$ cat config.mk
export PLATFORM = asap7
export DESIGN_NAME = stack_mem_ctrl
export DESIGN_NICKNAME = d
export VERILOG_FILES = /design/src/rtl/stack_pkg.sv /design/src/rtl/stack_ptr_counter.sv /design/src/rtl/stack_mem_ctrl.sv
export SDC_FILE = /design/constraint.sdc
export NUM_CORES = 1
export LEC_CHECK = 0
export BUFFER_PORTS_ARGS = -buffer_cell BUFx4_ASAP7_75t_R
export CORE_ASPECT_RATIO = 0.9
export CORE_MARGIN = 1.5
export CORE_UTILIZATION = 44
export CORNER = TC
export CTS_BUF_LIST = BUFx8_ASAP7_75t_R
export DETAILED_ROUTE_END_ITERATION = 8
export GPL_TIMING_DRIVEN = 0
export PLACE_DENSITY = 0.7
export REMOVE_ABC_BUFFERS = 1
export SYNTH_ARGS = -nofsm -noshare
export SYNTH_HDL_FRONTEND = slang
export SYNTH_SLANG_ARGS = --single-unit
export TNS_END_PERCENT = 100
$ cat constraint.sdc
# times in ps, capacitances in fF
create_clock -name clk -period 390 [get_ports clk]
set_clock_uncertainty 20 [all_clocks]
set_input_delay 19.5 -clock clk [delete_from_list [all_inputs] [get_ports clk]]
set_output_delay 19.5 -clock clk [all_outputs]
set_load 5 [all_outputs]
$ cat src/rtl/stack_pkg.sv
// Shared definitions for the stack memory controller: widths, command and
// error encodings, and the controller FSM state set.
package stack_pkg;

   localparam int DATA_W = 16;
   localparam int CNT_W  = 14;
   localparam int ADDR_W = 16;

   typedef enum logic [1:0] {
      OP_PEEK = 2'b00,
      OP_PUSH = 2'b01,
      OP_POP  = 2'b10,
      OP_POP2 = 2'b11
   } op_e;

   typedef enum logic [1:0] {
      ERR_OK  = 2'b00,
      ERR_OVF = 2'b01,
      ERR_UDF = 2'b10
   } err_e;

   typedef enum logic [2:0] {
      S_IDLE,
      S_WRITE,
      S_READ,
      S_WAIT,
      S_RESP
   } state_e;

endpackage

$ cat src/rtl/stack_ptr_counter.sv
// Element counter for the stack: +1 on a write, -1/-2 on pops, with the
// occupancy flags the controller uses to classify overflow/underflow.
module stack_ptr_counter
   import stack_pkg::*;
#(
   parameter int DEPTH = 16383
)(
   input  logic             clk,
   input  logic             reset,
   input  logic             inc1,
   input  logic             dec1,
   input  logic             dec2,
   output logic [CNT_W-1:0] count,
   output logic             full,
   output logic             empty,
   output logic             lt2
);

   // NOTE: sequential state uses non-blocking assignments only.
   always_ff @(posedge clk or posedge reset) begin
      if (reset)
         count <= '0;
      else if (inc1)
         count <= count + CNT_W'(1);
      else if (dec1)
         count <= count - CNT_W'(1);
      else if (dec2)
         count <= count - CNT_W'(2);
   end

   assign full  = (count == CNT_W'(DEPTH));
   assign empty = (count == '0);
   assign lt2   = (count < CNT_W'(2));

endmodule

$ cat src/rtl/stack_mem_ctrl.sv
// Stack controller over an external synchronous dual-read memory: one command
// at a time, with a top/second-of-stack response and a ready/valid handshake.
module stack_mem_ctrl
   import stack_pkg::*;
#(
   parameter logic [ADDR_W-1:0] STACK_BASE = 16'h0000,
   parameter int                DEPTH      = 16383
)(
   input  logic              clk,
   input  logic              reset,
   input  logic              cmd_valid,
   output logic              cmd_ready,
   input  logic [1:0]        cmd_op,
   input  logic [DATA_W-1:0] cmd_data,
   output logic              rsp_valid,
   input  logic              rsp_ready,
   output logic [DATA_W-1:0] rsp_top,
   output logic [DATA_W-1:0] rsp_second,
   output logic [1:0]        rsp_err,
   output logic [CNT_W-1:0]  count,
   output logic [ADDR_W-1:0] mem_addr,
   output logic [DATA_W-1:0] mem_din,
   output logic              mem_we,
   input  logic [DATA_W-1:0] mem_douta,
   input  logic [DATA_W-1:0] mem_doutb
);

   state_e            state, next_state;
   op_e               op;
   err_e              err_code;
   logic              accept, cmd_err;
   logic              full, empty, lt2;
   logic              inc1, dec1, dec2;
   logic [DATA_W-1:0] push_data;

   assign op     = op_e'(cmd_op);
   assign accept = cmd_valid && (state == S_IDLE);

   // NOTE: every signal written in a combinational block gets a default first,
   // so no path leaves it unassigned and no latch is inferred.
   always_comb begin
      err_code = ERR_OK;
      case (op)
         OP_PUSH: if (full)  err_code = ERR_OVF;
         OP_POP:  if (empty) err_code = ERR_UDF;
         OP_POP2: if (lt2)   err_code = ERR_UDF;
         default: ;
      endcase
   end

   assign cmd_err = (err_code != ERR_OK);
   // Pops shrink the count at accept so the following read sees the new top.
   assign dec1    = accept && !cmd_err && (op == OP_POP);
   assign dec2    = accept && !cmd_err && (op == OP_POP2);

   stack_ptr_counter #(
      .DEPTH(DEPTH)
   ) u_counter (
      .clk  (clk),
      .reset(reset),
      .inc1 (inc1),
      .dec1 (dec1),
      .dec2 (dec2),
      .count(count),
      .full (full),
      .empty(empty),
      .lt2  (lt2)
   );

   always_ff @(posedge clk or posedge reset) begin
      if (reset)
         state <= S_IDLE;
      else
         state <= next_state;
   end

   always_comb begin
      next_state = state;
      case (state)
         S_IDLE: begin
            if (accept) begin
               if (cmd_err)
                  next_state = S_RESP;
               else if (op == OP_PUSH)
                  next_state = S_WRITE;
               else
                  next_state = S_READ;
            end
         end
         S_WRITE: next_state = S_READ;
         S_READ:  next_state = S_WAIT;
         S_WAIT:  next_state = S_RESP;
         S_RESP:  if (rsp_ready) next_state = S_IDLE;
         default: next_state = S_IDLE;
      endcase
   end

   always_comb begin
      cmd_ready = 1'b0;
      rsp_valid = 1'b0;
      mem_we    = 1'b0;
      mem_din   = '0;
      inc1      = 1'b0;
      mem_addr  = STACK_BASE + ADDR_W'(count);
      case (state)
         S_IDLE: cmd_ready = 1'b1;
         S_WRITE: begin
            mem_we   = 1'b1;
            mem_din  = push_data;
            mem_addr = STACK_BASE + ADDR_W'(count) + ADDR_W'(1);
            inc1     = 1'b1;
         end
         S_RESP: rsp_valid = 1'b1;
         default: ;
      endcase
   end

   // Error responses leave rsp_top/rsp_second untouched; only WAIT reloads them.
   always_ff @(posedge clk or posedge reset) begin
      if (reset) begin
         push_data  <= '0;
         rsp_top    <= '0;
         rsp_second <= '0;
         rsp_err    <= ERR_OK;
      end else begin
         if (accept) begin
            push_data <= cmd_data;
            rsp_err   <= err_code;
         end
         if (state == S_WAIT) begin
            rsp_top    <= (count == '0)          ? '0 : mem_douta;
            rsp_second <= (count < CNT_W'(2))    ? '0 : mem_doutb;
         end
      end
   end

endmodule
==> flow_metrics.env, run 1 <==
export IMPL_fillers=667
export IMPL_synth_compound_area_share_pct=19.5
export IMPL_hpwl_mm=1.05
export IMPL_numCtsBuffers=9
export IMPL_crit_fanout=3
export IMPL_area_delta_synth_final_pct=50.8
export IMPL_hold_path_class="in -> reg"
export IMPL_yosysSeqAreaShare_pct=44.0
export IMPL_swShare_pct=41.5
export IMPL_r2r_setup_slack_ps=19
export IMPL_rsz0062_at_grt="yes"
export IMPL_synth_fa_ha_area_share_pct=0
export IMPL_cts_root_buffer="BUFx8"
export IMPL_fp_dieH_microns=13.9
export IMPL_yosysUniqueCellTypes=30
export IMPL_drive_gt1_share_pct=50.6
export IMPL_outcome="finished with violations"
export IMPL_fp_dieW_microns=15.1
export IMPL_rows=39
export IMPL_violations="negative setup slack"
export IMPL_clk_path_buf_depth=2
export IMPL_clock_sinks=67
export IMPL_max_cap_violations=0
export IMPL_die_area_sq_um=209
export IMPL_whs_path_depth=3
export IMPL_synth_simple_gate_area_share_pct=19.8
export IMPL_setup_violations_final=1
export IMPL_layout_setup_ws_ps=-1.04
export IMPL_min_period_ps=391
export IMPL_gr_usage_all_layers_pct=8.85
export IMPL_worstReg2RegStart="state[1]"
export IMPL_io_buffers=135
export IMPL_p_per_area_nw_per_um2=17000
export IMPL_peakVddDrop_v=0.00439
export IMPL_power_frac_seq_pct=26.4
export IMPL_routabilityCongestion=0.573
export IMPL_async_reset_ff_share_pct=100
export IMPL_final_hold_violation_count=0
export IMPL_arrival_ps=352
export IMPL_cts_htree_levels=3
export IMPL_drc_errors=0
export IMPL_ys_flop_type="DFFASRHQNx1"
export IMPL_drt_iter0_markers=166
export IMPL_critPathLaunchType="register"
export IMPL_r2r_cells=4
export IMPL_min_delay_start="cmd_op[0]"
export IMPL_synth_xor_area_share_pct=7.78
export IMPL_p_comb_share_pct=61.1
export IMPL_grt_max_degree=36
export IMPL_synth_comb_area_leader="simple AND/OR/NAND/NOR gates"
export IMPL_p_sw_mw=0.615
export IMPL_nNetsFinal=760
export IMPL_layout_common_cells="BUFx4, BUFx2, DFFASRHQNx1, TIEHIx1, INVx1"
export IMPL_drv_slew=0
export IMPL_r2r_end="rsp_top[5]"
export IMPL_first_pass_iters=4
export IMPL_synthTopCellsByArea="DFFASRHQNx1, AO22x1, XNOR2x2"
export IMPL_cts_tree="done"
export IMPL_final_util_pct=68.7
export IMPL_worstMarginPinSlew_ps=207
export IMPL_yosys_area_top_type_share_pct=44.0
export IMPL_layout_commonest_cell="BUFx4"
export IMPL_initial_core_util_pct=45.5
export IMPL_final_antenna_net_count=0
export IMPL_syn_avg_cell_area_sq_um=0.143
export IMPL_crit_path_end_kind="primary output"
export IMPL_syn_inst=405
export IMPL_clk_latency_ps=53
export IMPL_max_freq_mhz=2560
export IMPL_min_period_over_period_pct=100
export IMPL_critical_path_class="reg -> out"
export IMPL_power_leakage_nw=71.2
export IMPL_power_mw=1.48
export IMPL_slew_headroom_pct=35.3
export IMPL_viasPerCell=6.52
export IMPL_syn_cell_area_sq_um=57.8
export IMPL_ios=137
export IMPL_routedWlPerCell_microns=1.96
export IMPL_cp_required_ps=351
export IMPL_clkSlewWorstSetupHoldPaths_ps=16
export IMPL_n_antenna_cell=0
export IMPL_yosysWarnings=1
export IMPL_drt_total_wl_mm=1.54
export IMPL_vias=5146
export IMPL_gr_total_overflow=0
export IMPL_yosysTopAreaCell="DFFASRHQNx1"
export IMPL_fp_coreArea_sq_um=127
export IMPL_grt_pass1_vias=4765
export IMPL_grt_pass1_wl_mm=2.42
export IMPL_internal_power_mw=0.866
export IMPL_whs_endpoint="state[0]"
export IMPL_clkPwrFrac_pct=12.5
export IMPL_ys_seq_elements=67
## per-layer routing
layer	routed length (microns)	part of all wire, %	GRT usage (%)
M7	0	0	0
M4	188	12	2.82
M2	599	39	21.1
M3	698	45	16.7
M5	58	3.8	2.94
M6	0	0	0
## logic make-up after synthesis
kind of cell,count (synthesis)
simple gates,123
compound gates,94
buf+inv,91
flops,67
xor+xnor,28
other cells,2
## cell type report
cell class	instances	area, sq um	area share [%]
multi-input combinational	245	27.5	31.6
sequential	67	25.4	29.2
clock buffer	12	2.10	2.41
clock inverter	4	0.292	0.335
tap	78	2.27	2.61
timing repair buffer	258	24.0	27.6
inverter	57	2.52	2.90
tie	68	2.97	3.41
## synthesized netlist by cell type, types with 2 or more instances
cell / n
OR4x1: 6
AO221x1: 6
AND2x2: 12
AO21x1: 9
AND3x1: 10
AND4x1: 10
AO22x1: 35
OR3x1: 12
BUFx3: 2
OA211x2: 6
AOI21x1: 3
NOR2x1: 31
OR2x2: 6
NAND2x1: 27
INVx1: 57
OA21x2: 24
OAI21x1: 7
OR5x1: 4
AND5x1: 4
XNOR2x2: 28
BUFx2: 31
DFFASRHQNx1: 67
## power groups by stage
stage	registers (mW)	clock network, mW	logic [mW]
2_1_floorplan	0.409	0	0.571
3_3_place_gp	0.420	0	0.809
3_5_place_dp	0.421	0	0.823
4_1_cts	0.390	0.187	0.897
5_1_grt	0.396	0.194	0.941
6_report	0.391	0.185	0.905
## worst max-delay path, cell delays in order, from the launching register on
cell	delay [ps]
DFFASRHQNx1	62
OR4x2	53
OR5x2	63
BUFx3	25
OR3x1	33
XNOR2x2	31
BUFx4	29
## worst max-delay path by stage
| stage | cells past startpoint | slack (ps) | to | from |
|---|---|---|---|---|
| floorplan | 6 | -100 | u_counter.count[1] | state[2] |
| global placement | 6 | -152 | mem_addr[1] | state[2] |
| detailed placement | 5 | -37 | mem_addr[12] | u_counter.count[0] |
| CTS | 6 | -2 | mem_addr[10] | u_counter.count[2] |
| global route | 6 | -9 | mem_addr[13] | u_counter.count[1] |
| finish | 6 | -1 | mem_addr[13] | u_counter.count[1] |
## per-stage QoR
stage / instance area [sq um] / worst slack, ps / TNS (ps) / cells / hold slack, ps
3_5_place_dp: 75.3 / -37.0 / -178 / 655 / 15.6
5_1_grt: 87.1 / -8.65 / -9.24 / 789 / 1.89
3_3_place_gp: 74.1 / -152 / -2038 / 650 / 30.7
6_report: 87.1 / -1.04 / -1.04 / 789 / 2.49
4_1_cts: 86.4 / -1.76 / -1.76 / 787 / 1.28
2_1_floorplan: 58.1 / -99.7 / -726 / 437 / 6.24
## flip-flops by register name (all words and copies together), names as in the netlist
register,cells
u_counter.count,14
rsp_err,2
state,3
rsp_second,16
push_data,16
rsp_top,16
## what timing repair did
item,in CTS,in global routing
pin swaps,4,4
resized for setup,4,8
endpoints found under the hold margin,116,0
endpoints found under the setup margin,22,8
hold buffers,101,0
gates cloned,0,0
setup buffers,15,0
No activity file was read; power rests on OpenSTA's default activity.
==> run 2, diff against run 1 <==
--- a/config.mk
+++ b/config.mk
@@ -5,6 +5,7 @@
 export SDC_FILE = /design/constraint.sdc
 export NUM_CORES = 1
 export LEC_CHECK = 0
+export ABC_AREA = 1
 export BUFFER_PORTS_ARGS = -buffer_cell BUFx4_ASAP7_75t_R
 export CORE_ASPECT_RATIO = 0.9
 export CORE_MARGIN = 1.5
@@ -13,7 +14,7 @@
 export CTS_BUF_LIST = BUFx8_ASAP7_75t_R
 export DETAILED_ROUTE_END_ITERATION = 8
 export GPL_TIMING_DRIVEN = 0
-export PLACE_DENSITY = 0.7
+export PLACE_DENSITY = 0.68
 export REMOVE_ABC_BUFFERS = 1
 export SYNTH_ARGS = -nofsm -noshare
 export SYNTH_HDL_FRONTEND = slang
==> run 2 against run 1 <==
- the flow now finishes without violations
- largest cell class unchanged
- largest power group unchanged
- area after synthesis is 20% higher
- cell area is 13% higher
- maximum frequency is 3.4% higher
- total power is 23% higher
==> flow_metrics.env, run 2 <==
export IMPL_outcome="completed"
export IMPL_yosysMostFrequentCell="NOR2x1"
export IMPL_crit_chain="NOR2x1, NAND2x1, NOR2x2, NAND2x2, NOR2x2, AOI21x1, OA21x2, AO21x1, BUFx4"
export IMPL_rows=43
export IMPL_multi_input_area_sq_um=38.0
export IMPL_cpPeakStageDelay_ps=77
export IMPL_final_hold_violation_count=0
export IMPL_yosysWarnings=1
export IMPL_ios=137
export IMPL_cp_slowest_cell="DFFASRHQNx1"
export IMPL_cp_required_ps=351
export IMPL_fillers=825
export IMPL_area_delta_synth_final_pct=41.7
export IMPL_grt_max_degree=34
export IMPL_yosysSeqAreaShare_pct=36.6
export IMPL_cts_htree_levels=3
export IMPL_yosys_area_top_type_share_pct=36.6
export IMPL_seq_area_sq_um=25.4
export IMPL_fp_coreArea_sq_um=154
export IMPL_reg_top3="push_data: 16 flops, rsp_second: 16 flops, rsp_top: 16 flops"
export IMPL_cts_root_buffer="BUFx8"
export IMPL_p_per_area_nw_per_um2=18500
export IMPL_nNetsFinal=866
export IMPL_ys_flop_type="DFFASRHQNx1"
export IMPL_worstMarginPinSlew_ps=236
export IMPL_first_pass_iters=3
export IMPL_yosysTopAreaCell="DFFASRHQNx1"
export IMPL_numCtsBuffers=9
export IMPL_dpl_cell_count=775
export IMPL_clkSlewWorstSetupHoldPaths_ps=16
export IMPL_synthTopCellsByArea="DFFASRHQNx1, NOR2x1, AOI21x1"
export IMPL_critPathLaunchType="register"
export IMPL_clock_sinks=67
export IMPL_swShare_pct=46.2
export IMPL_min_period_ps=378
export IMPL_slew_headroom_pct=26.4
export IMPL_drive_gt1_share_pct=39.7
export IMPL_power_mw=1.82
export IMPL_drv_slew=0
export IMPL_syn_avg_cell_area_sq_um=0.132
export IMPL_fin_tns_setup_ps=0
export IMPL_setup_violations_final=0
export IMPL_dr_wl_m3_microns=903
export IMPL_cpMostUsedCell="NOR2x2"
export IMPL_fp_dieH_microns=14.9
export IMPL_arrival_ps=339
export IMPL_power_leakage_nw=77.7
export IMPL_drc_errors=0
export IMPL_worst_path_buf_inv=1
export IMPL_routedWlPerCell_microns=2.07
export IMPL_drt_iter0_markers=68
export IMPL_grt_pass1_wl_mm=2.93
export IMPL_n_antenna_cell=0
export IMPL_async_reset_ff_share_pct=100
export IMPL_syn_cell_area_sq_um=69.4
export IMPL_gr_usage_all_layers_pct=9.27
export IMPL_vias=6011
export IMPL_peakVddDrop_v=0.00757
export IMPL_min_period_over_period_pct=96.9
export IMPL_max_cap_violations=0
export IMPL_gr_total_overflow=0
export IMPL_p_sw_mw=0.840
export IMPL_grt_pass1_vias=5659
export IMPL_fp_dieW_microns=16.2
export IMPL_m4_length_microns=181
export IMPL_max_freq_mhz=2650
export IMPL_yosysUniqueCellTypes=31
export IMPL_io_buffers=135
export IMPL_viasPerCell=6.66
export IMPL_cts_tree="done"
export IMPL_layout_commonest_cell="BUFx4"
export IMPL_internal_power_mw=0.977
export IMPL_crit_fanout=4
export IMPL_path_delay_family="simple AND/OR/NAND/NOR gates"
export IMPL_crit_path_end_kind="primary output"
export IMPL_hpwl_mm=1.22
export IMPL_synth_commonest_cells="NOR2x1, DFFASRHQNx1, INVx1"
export IMPL_clk_path_buf_depth=2
export IMPL_m2_length_microns=730
export IMPL_clk_latency_ps=54
export IMPL_clkPwrFrac_pct=9.9
export IMPL_drt_total_wl_mm=1.87
export IMPL_p_comb_share_pct=68.0
export IMPL_power_frac_seq_pct=22.1
export IMPL_ys_seq_elements=67
export IMPL_final_antenna_net_count=0
export IMPL_routabilityCongestion=0.571
export IMPL_hold_path_class="in -> reg"
export IMPL_syn_inst=526
export IMPL_fin_cells=903
export IMPL_die_area_sq_um=242
export IMPL_layout_common_cells="BUFx4, NOR2x1, BUFx2"
export IMPL_critical_path_class="reg -> out"
export IMPL_initial_core_util_pct=45.2
## run 2: repair_timing
action / in CTS / in global routing
cloned: 2 / 0
hold buffers: 69 / 0
setup buffers: 31 / 10
pin swaps: 8 / 3
setup endpoints to repair: 97 / 17
endpoints found under the hold margin: 73 / 0
resized for setup: 19 / 2
## run 2: metal layers
metal | global-route usage [%] | vias up
M1 | - | 2243
M2 | 21.5 | 3300
M3 | 18.5 | 399
M4 | 2.67 | 67
M5 | 2.39 | 2
M6 | 0 | 0
M7 | 0 | -
## run 2: worst paths after layout
| kind | start | to | slack [ps] | cells after the start |
|---|---|---|---|---|
| setup / recovery | u_counter.count[6] | mem_addr[13] | 12 | 9 |
| max in group asynchronous | reset | rsp_top[4] | 233 | 6 |
| setup reg to reg | u_counter.count[1] | u_counter.count[12] | 13 | 13 |
| min in group asynchronous | reset | rsp_second[1] | 10 | 4 |
| hold / removal | mem_doutb[11] | rsp_second[11] | 5 | 4 |
| hold reg to reg | rsp_second[9] | rsp_second[9] | 51 | 2 |
## run 2: power by group through the flow
| stage | Sequential [mW] | Clock, mW | Combinational, mW |
|---|---|---|---|
| 6_report | 0.401 | 0.181 | 1.24 |
| 5_1_grt | 0.406 | 0.189 | 1.29 |
| 4_1_cts | 0.406 | 0.181 | 1.21 |
| 3_5_place_dp | 0.443 | 0 | 1.08 |
| 3_3_place_gp | 0.442 | 0 | 1.08 |
| 2_1_floorplan | 0.430 | 0 | 0.799 |
## run 2: layout make-up
type	instances	share of cell area (%)
multi-input combinational	346	38.6
sequential	67	25.8
timing repair buffer	249	24.4
inverter	70	3.35
tie	68	3.02
tap	86	2.55
clock buffer	11	1.96
clock inverter	5	0.341
timing repair inverter	1	0.0593
## run 2: worst min-delay path: cells and delay by family
kind	cells	cell delay (ps)
buffers and inverters	2	39
AO/OA/AOI/OAI	1	18
AND/OR/NAND/NOR	1	16
## run 2: stage by stage
stage                     util [%]  hold WS, ps  instance area [sq um]  setup WS [ps]
final                         64.1         5.19                   98.4           11.9
after floorplan                  -         7.41                   68.8           -346
after CTS                     63.4         3.47                   97.4           2.88
after global placement        55.4         31.6                   85.1           -460
after global routing          64.1         3.48                   98.4          -1.04
after detailed placement      56.2         32.0                   86.3           -265
## run 2: cells by family after synthesis
family,count (synthesis),share of synthesized area [%]
flops,67,36.6
simple gates,187,27.2
compound gates,140,22.4
other cells,2,0.126
buf+inv,112,9.57
xor+xnor,18,4.16
==> run 3, diff against run 2 <==
--- a/config.mk
+++ b/config.mk
@@ -9,13 +9,12 @@
 export BUFFER_PORTS_ARGS = -buffer_cell BUFx4_ASAP7_75t_R
 export CORE_ASPECT_RATIO = 0.9
 export CORE_MARGIN = 1.5
-export CORE_UTILIZATION = 44
+export CORE_UTILIZATION = 56
 export CORNER = TC
 export CTS_BUF_LIST = BUFx8_ASAP7_75t_R
 export DETAILED_ROUTE_END_ITERATION = 8
 export GPL_TIMING_DRIVEN = 0
-export PLACE_DENSITY = 0.68
-export REMOVE_ABC_BUFFERS = 1
+export PLACE_DENSITY = 0.83
 export SYNTH_ARGS = -nofsm -noshare
 export SYNTH_HDL_FRONTEND = slang
 export SYNTH_SLANG_ARGS = --single-unit
==> constraint.sdc (replaced) <==
# times in ps, capacitances in fF
create_clock -name clk -period 390 [get_ports clk]
set_clock_uncertainty 20 [all_clocks]
set_input_delay 19.5 -clock clk [delete_from_list [all_inputs] [get_ports clk]]
set_output_delay 19.5 -clock clk [all_outputs]
set_load 10 [all_outputs]
==> run 3 against run 2 <==
- clock power barely moved
- non-clock buffer count rose by 25
- critical endpoint is now mem_addr[10]
- core utilization rose by 18 points
- total power rose by 13%
- routed wire length barely moved
==> flow_metrics.env, run 3 (same netlist as run 2, synthesis figures left out) <==
export IMPL_first_pass_iters=4
export IMPL_final_cell_area_sq_um=99.2
export IMPL_arrival_ps=341
export IMPL_outcome="completed"
export IMPL_max_cap_violations=0
export IMPL_reg_top3="push_data: 16 flops, rsp_second: 16 flops, rsp_top: 16 flops"
export IMPL_r2r_end="u_counter.count[1]"
export IMPL_clk_path_buf_depth=2
export IMPL_min_period_ps=381
export IMPL_n_antenna_cell=0
export IMPL_gr_usage_all_layers_pct=11.4
export IMPL_dr_wl_m3_microns=923
export IMPL_fp_coreArea_sq_um=120
export IMPL_cts_htree_levels=3
export IMPL_m2_length_microns=632
export IMPL_cts_root_buffer="BUFx8"
export IMPL_final_antenna_net_count=0
export IMPL_min_period_over_period_pct=97.6
export IMPL_r2r_cells=11
export IMPL_m4_usage_pct=4.24
export IMPL_m4_length_microns=236
export IMPL_ios=137
export IMPL_r2r_setup_slack_ps=14
export IMPL_drv_slew=0
export IMPL_grt_util_m3_pct=23.8
export IMPL_drt_iter0_markers=80
export IMPL_crit_path_end_kind="primary output"
export IMPL_grt_pass1_vias=5818
export IMPL_rows=38
export IMPL_critical_path_class="reg -> out"
export IMPL_busiest_layer="M2"
export IMPL_startpoint="state[2]"
export IMPL_holdWs_ps=6.35
export IMPL_clkSlewWorstSetupHoldPaths_ps=14
export IMPL_routedWlPerCell_microns=2.04
export IMPL_grt_pass1_wl_mm=2.90
export IMPL_hold_path_class="in -> reg"
export IMPL_critPathLaunchType="register"
export IMPL_place_area_sq_um=88.9
export IMPL_area_delta_synth_final_pct=42.8
export IMPL_nNetsFinal=889
export IMPL_drt_total_wl_mm=1.87
export IMPL_io_buffers=135
export IMPL_peakVddDrop_v=0.00857
export IMPL_vias=6207
export IMPL_worstMarginPinSlew_ps=129
export IMPL_gr_total_overflow=0
export IMPL_power_leakage_nw=78.3
export IMPL_layout_commonest_cell="BUFx4"
export IMPL_clk_latency_ps=53
export IMPL_routabilityCongestion=0.565
export IMPL_max_freq_mhz=2630
export IMPL_crit_fanout=10
export IMPL_die_area_sq_um=200
export IMPL_worstReg2RegStart="state[0]"
export IMPL_drc_errors=0
export IMPL_fp_dieH_microns=13.6
export IMPL_layout_common_cells="BUFx4, BUFx2, NOR2x1"
export IMPL_viasPerCell=6.78
export IMPL_cts_tree="done"
export IMPL_grtUsagem2_pct=24.4
export IMPL_setup_violations_final=0
export IMPL_hpwl_mm=1.35
export IMPL_numCtsBuffers=9
export IMPL_drive_gt1_share_pct=41.2
export IMPL_final_hold_violation_count=0
export IMPL_cp_required_ps=351
export IMPL_grt_max_degree=26
export IMPL_fp_dieW_microns=14.7
export IMPL_p_per_area_nw_per_um2=20600
export IMPL_crit_end="mem_addr[10]"
export IMPL_clock_sinks=67
export IMPL_initial_core_util_pct=57.8
export IMPL_slew_headroom_pct=59.7
run 3: cell count changes in the layout (fill, tap and decap cells not counted), moves of 2 or more:
| cell | previous run | this run |
|---|---|---|
| BUFx12f | 1 | 3 |
| BUFx16f | 2 | 0 |
| BUFx6f | 7 | 4 |
| BUFx4f | 1 | 7 |
| INVx2 | 6 | 4 |
| NOR2x1 | 74 | 72 |
| BUFx2 | 69 | 99 |
| INVx5 | 3 | 0 |
| NOR2x2 | 5 | 7 |
| BUFx4 | 135 | 132 |
| BUFx3 | 33 | 29 |
run 3: final cells by class:
type / count / area, sq um
clock inverter: 3 / 0.175
tap: 76 / 2.22
sequential: 67 / 25.4
multi-input combinational: 345 / 37.7
inverter: 70 / 3.18
tie: 68 / 2.97
buffer: 42 / 3.79
fill: 558 / 21.1
timing repair buffer: 232 / 21.6
clock buffer: 12 / 2.10
run 3: timing repair:
| action | CTS | global route |
|---|---|---|
| pin swaps | 5 | 8 |
| gates resized for setup | 11 | 12 |
| setup endpoints to repair | 41 | 32 |
| setup buffers | 8 | 16 |
| hold buffers | 71 | 0 |
| endpoints found under the hold margin | 77 | 0 |
| cloned | 0 | 0 |
run 3: worst min path at each step:
stage | cells after the start | endpoint | start | slack, ps
finish | 4 | rsp_second[3] | mem_doutb[3] | 6
global route | 4 | rsp_second[1] | mem_doutb[1] | 5
CTS | 4 | rsp_second[3] | mem_doutb[3] | 4
detailed placement | 2 | push_data[9] | cmd_data[9] | 32
global placement | 2 | push_data[0] | cmd_data[0] | 32
floorplan | 1 | push_data[0] | cmd_data[0] | 7
run 3: critical path, stage by stage, from the launching register on:
cell,delay (ps)
DFFASRHQNx1,54
BUFx3,28
AND3x1,27
BUFx3,28
INVx2,18
BUFx4f,31
AO21x1,28
NOR2x1,16
AO21x1,19
BUFx4,34
run 3: per-layer routing:
| metal | up-vias | share of wire, % |
|---|---|---|
| M1 | 2287 | - |
| M2 | 3322 | 34 |
| M3 | 509 | 49 |
| M4 | 89 | 13 |
| M5 | 0 | 4.0 |
| M6 | 0 | 0 |
| M7 | - | 0 |
run 3: through the flow:
stage / std cells / total power, mW / setup slack, ps / TNS [ps] / utilization, %
after floorplan: 592 / 1.49 / 2.04 / 0 / -
after global placement: 803 / 1.77 / -14.0 / -127 / 73.5
after detailed placement: 805 / 1.79 / -20.6 / -173 / 73.9
after CTS: 899 / 2.00 / 0.747 / 0 / 81.0
after global routing: 915 / 2.10 / -3.84 / -6.10 / 82.5
final: 915 / 2.05 / 9.42 / 0 / 82.5
run 3: where the power goes:
group | internal, mW | total (mW) | switching, mW
Combinational | 0.546 | 1.47 | 0.927
Clock | 0.106 | 0.179 | 0.0729
Sequential | 0.338 | 0.394 | 0.0556
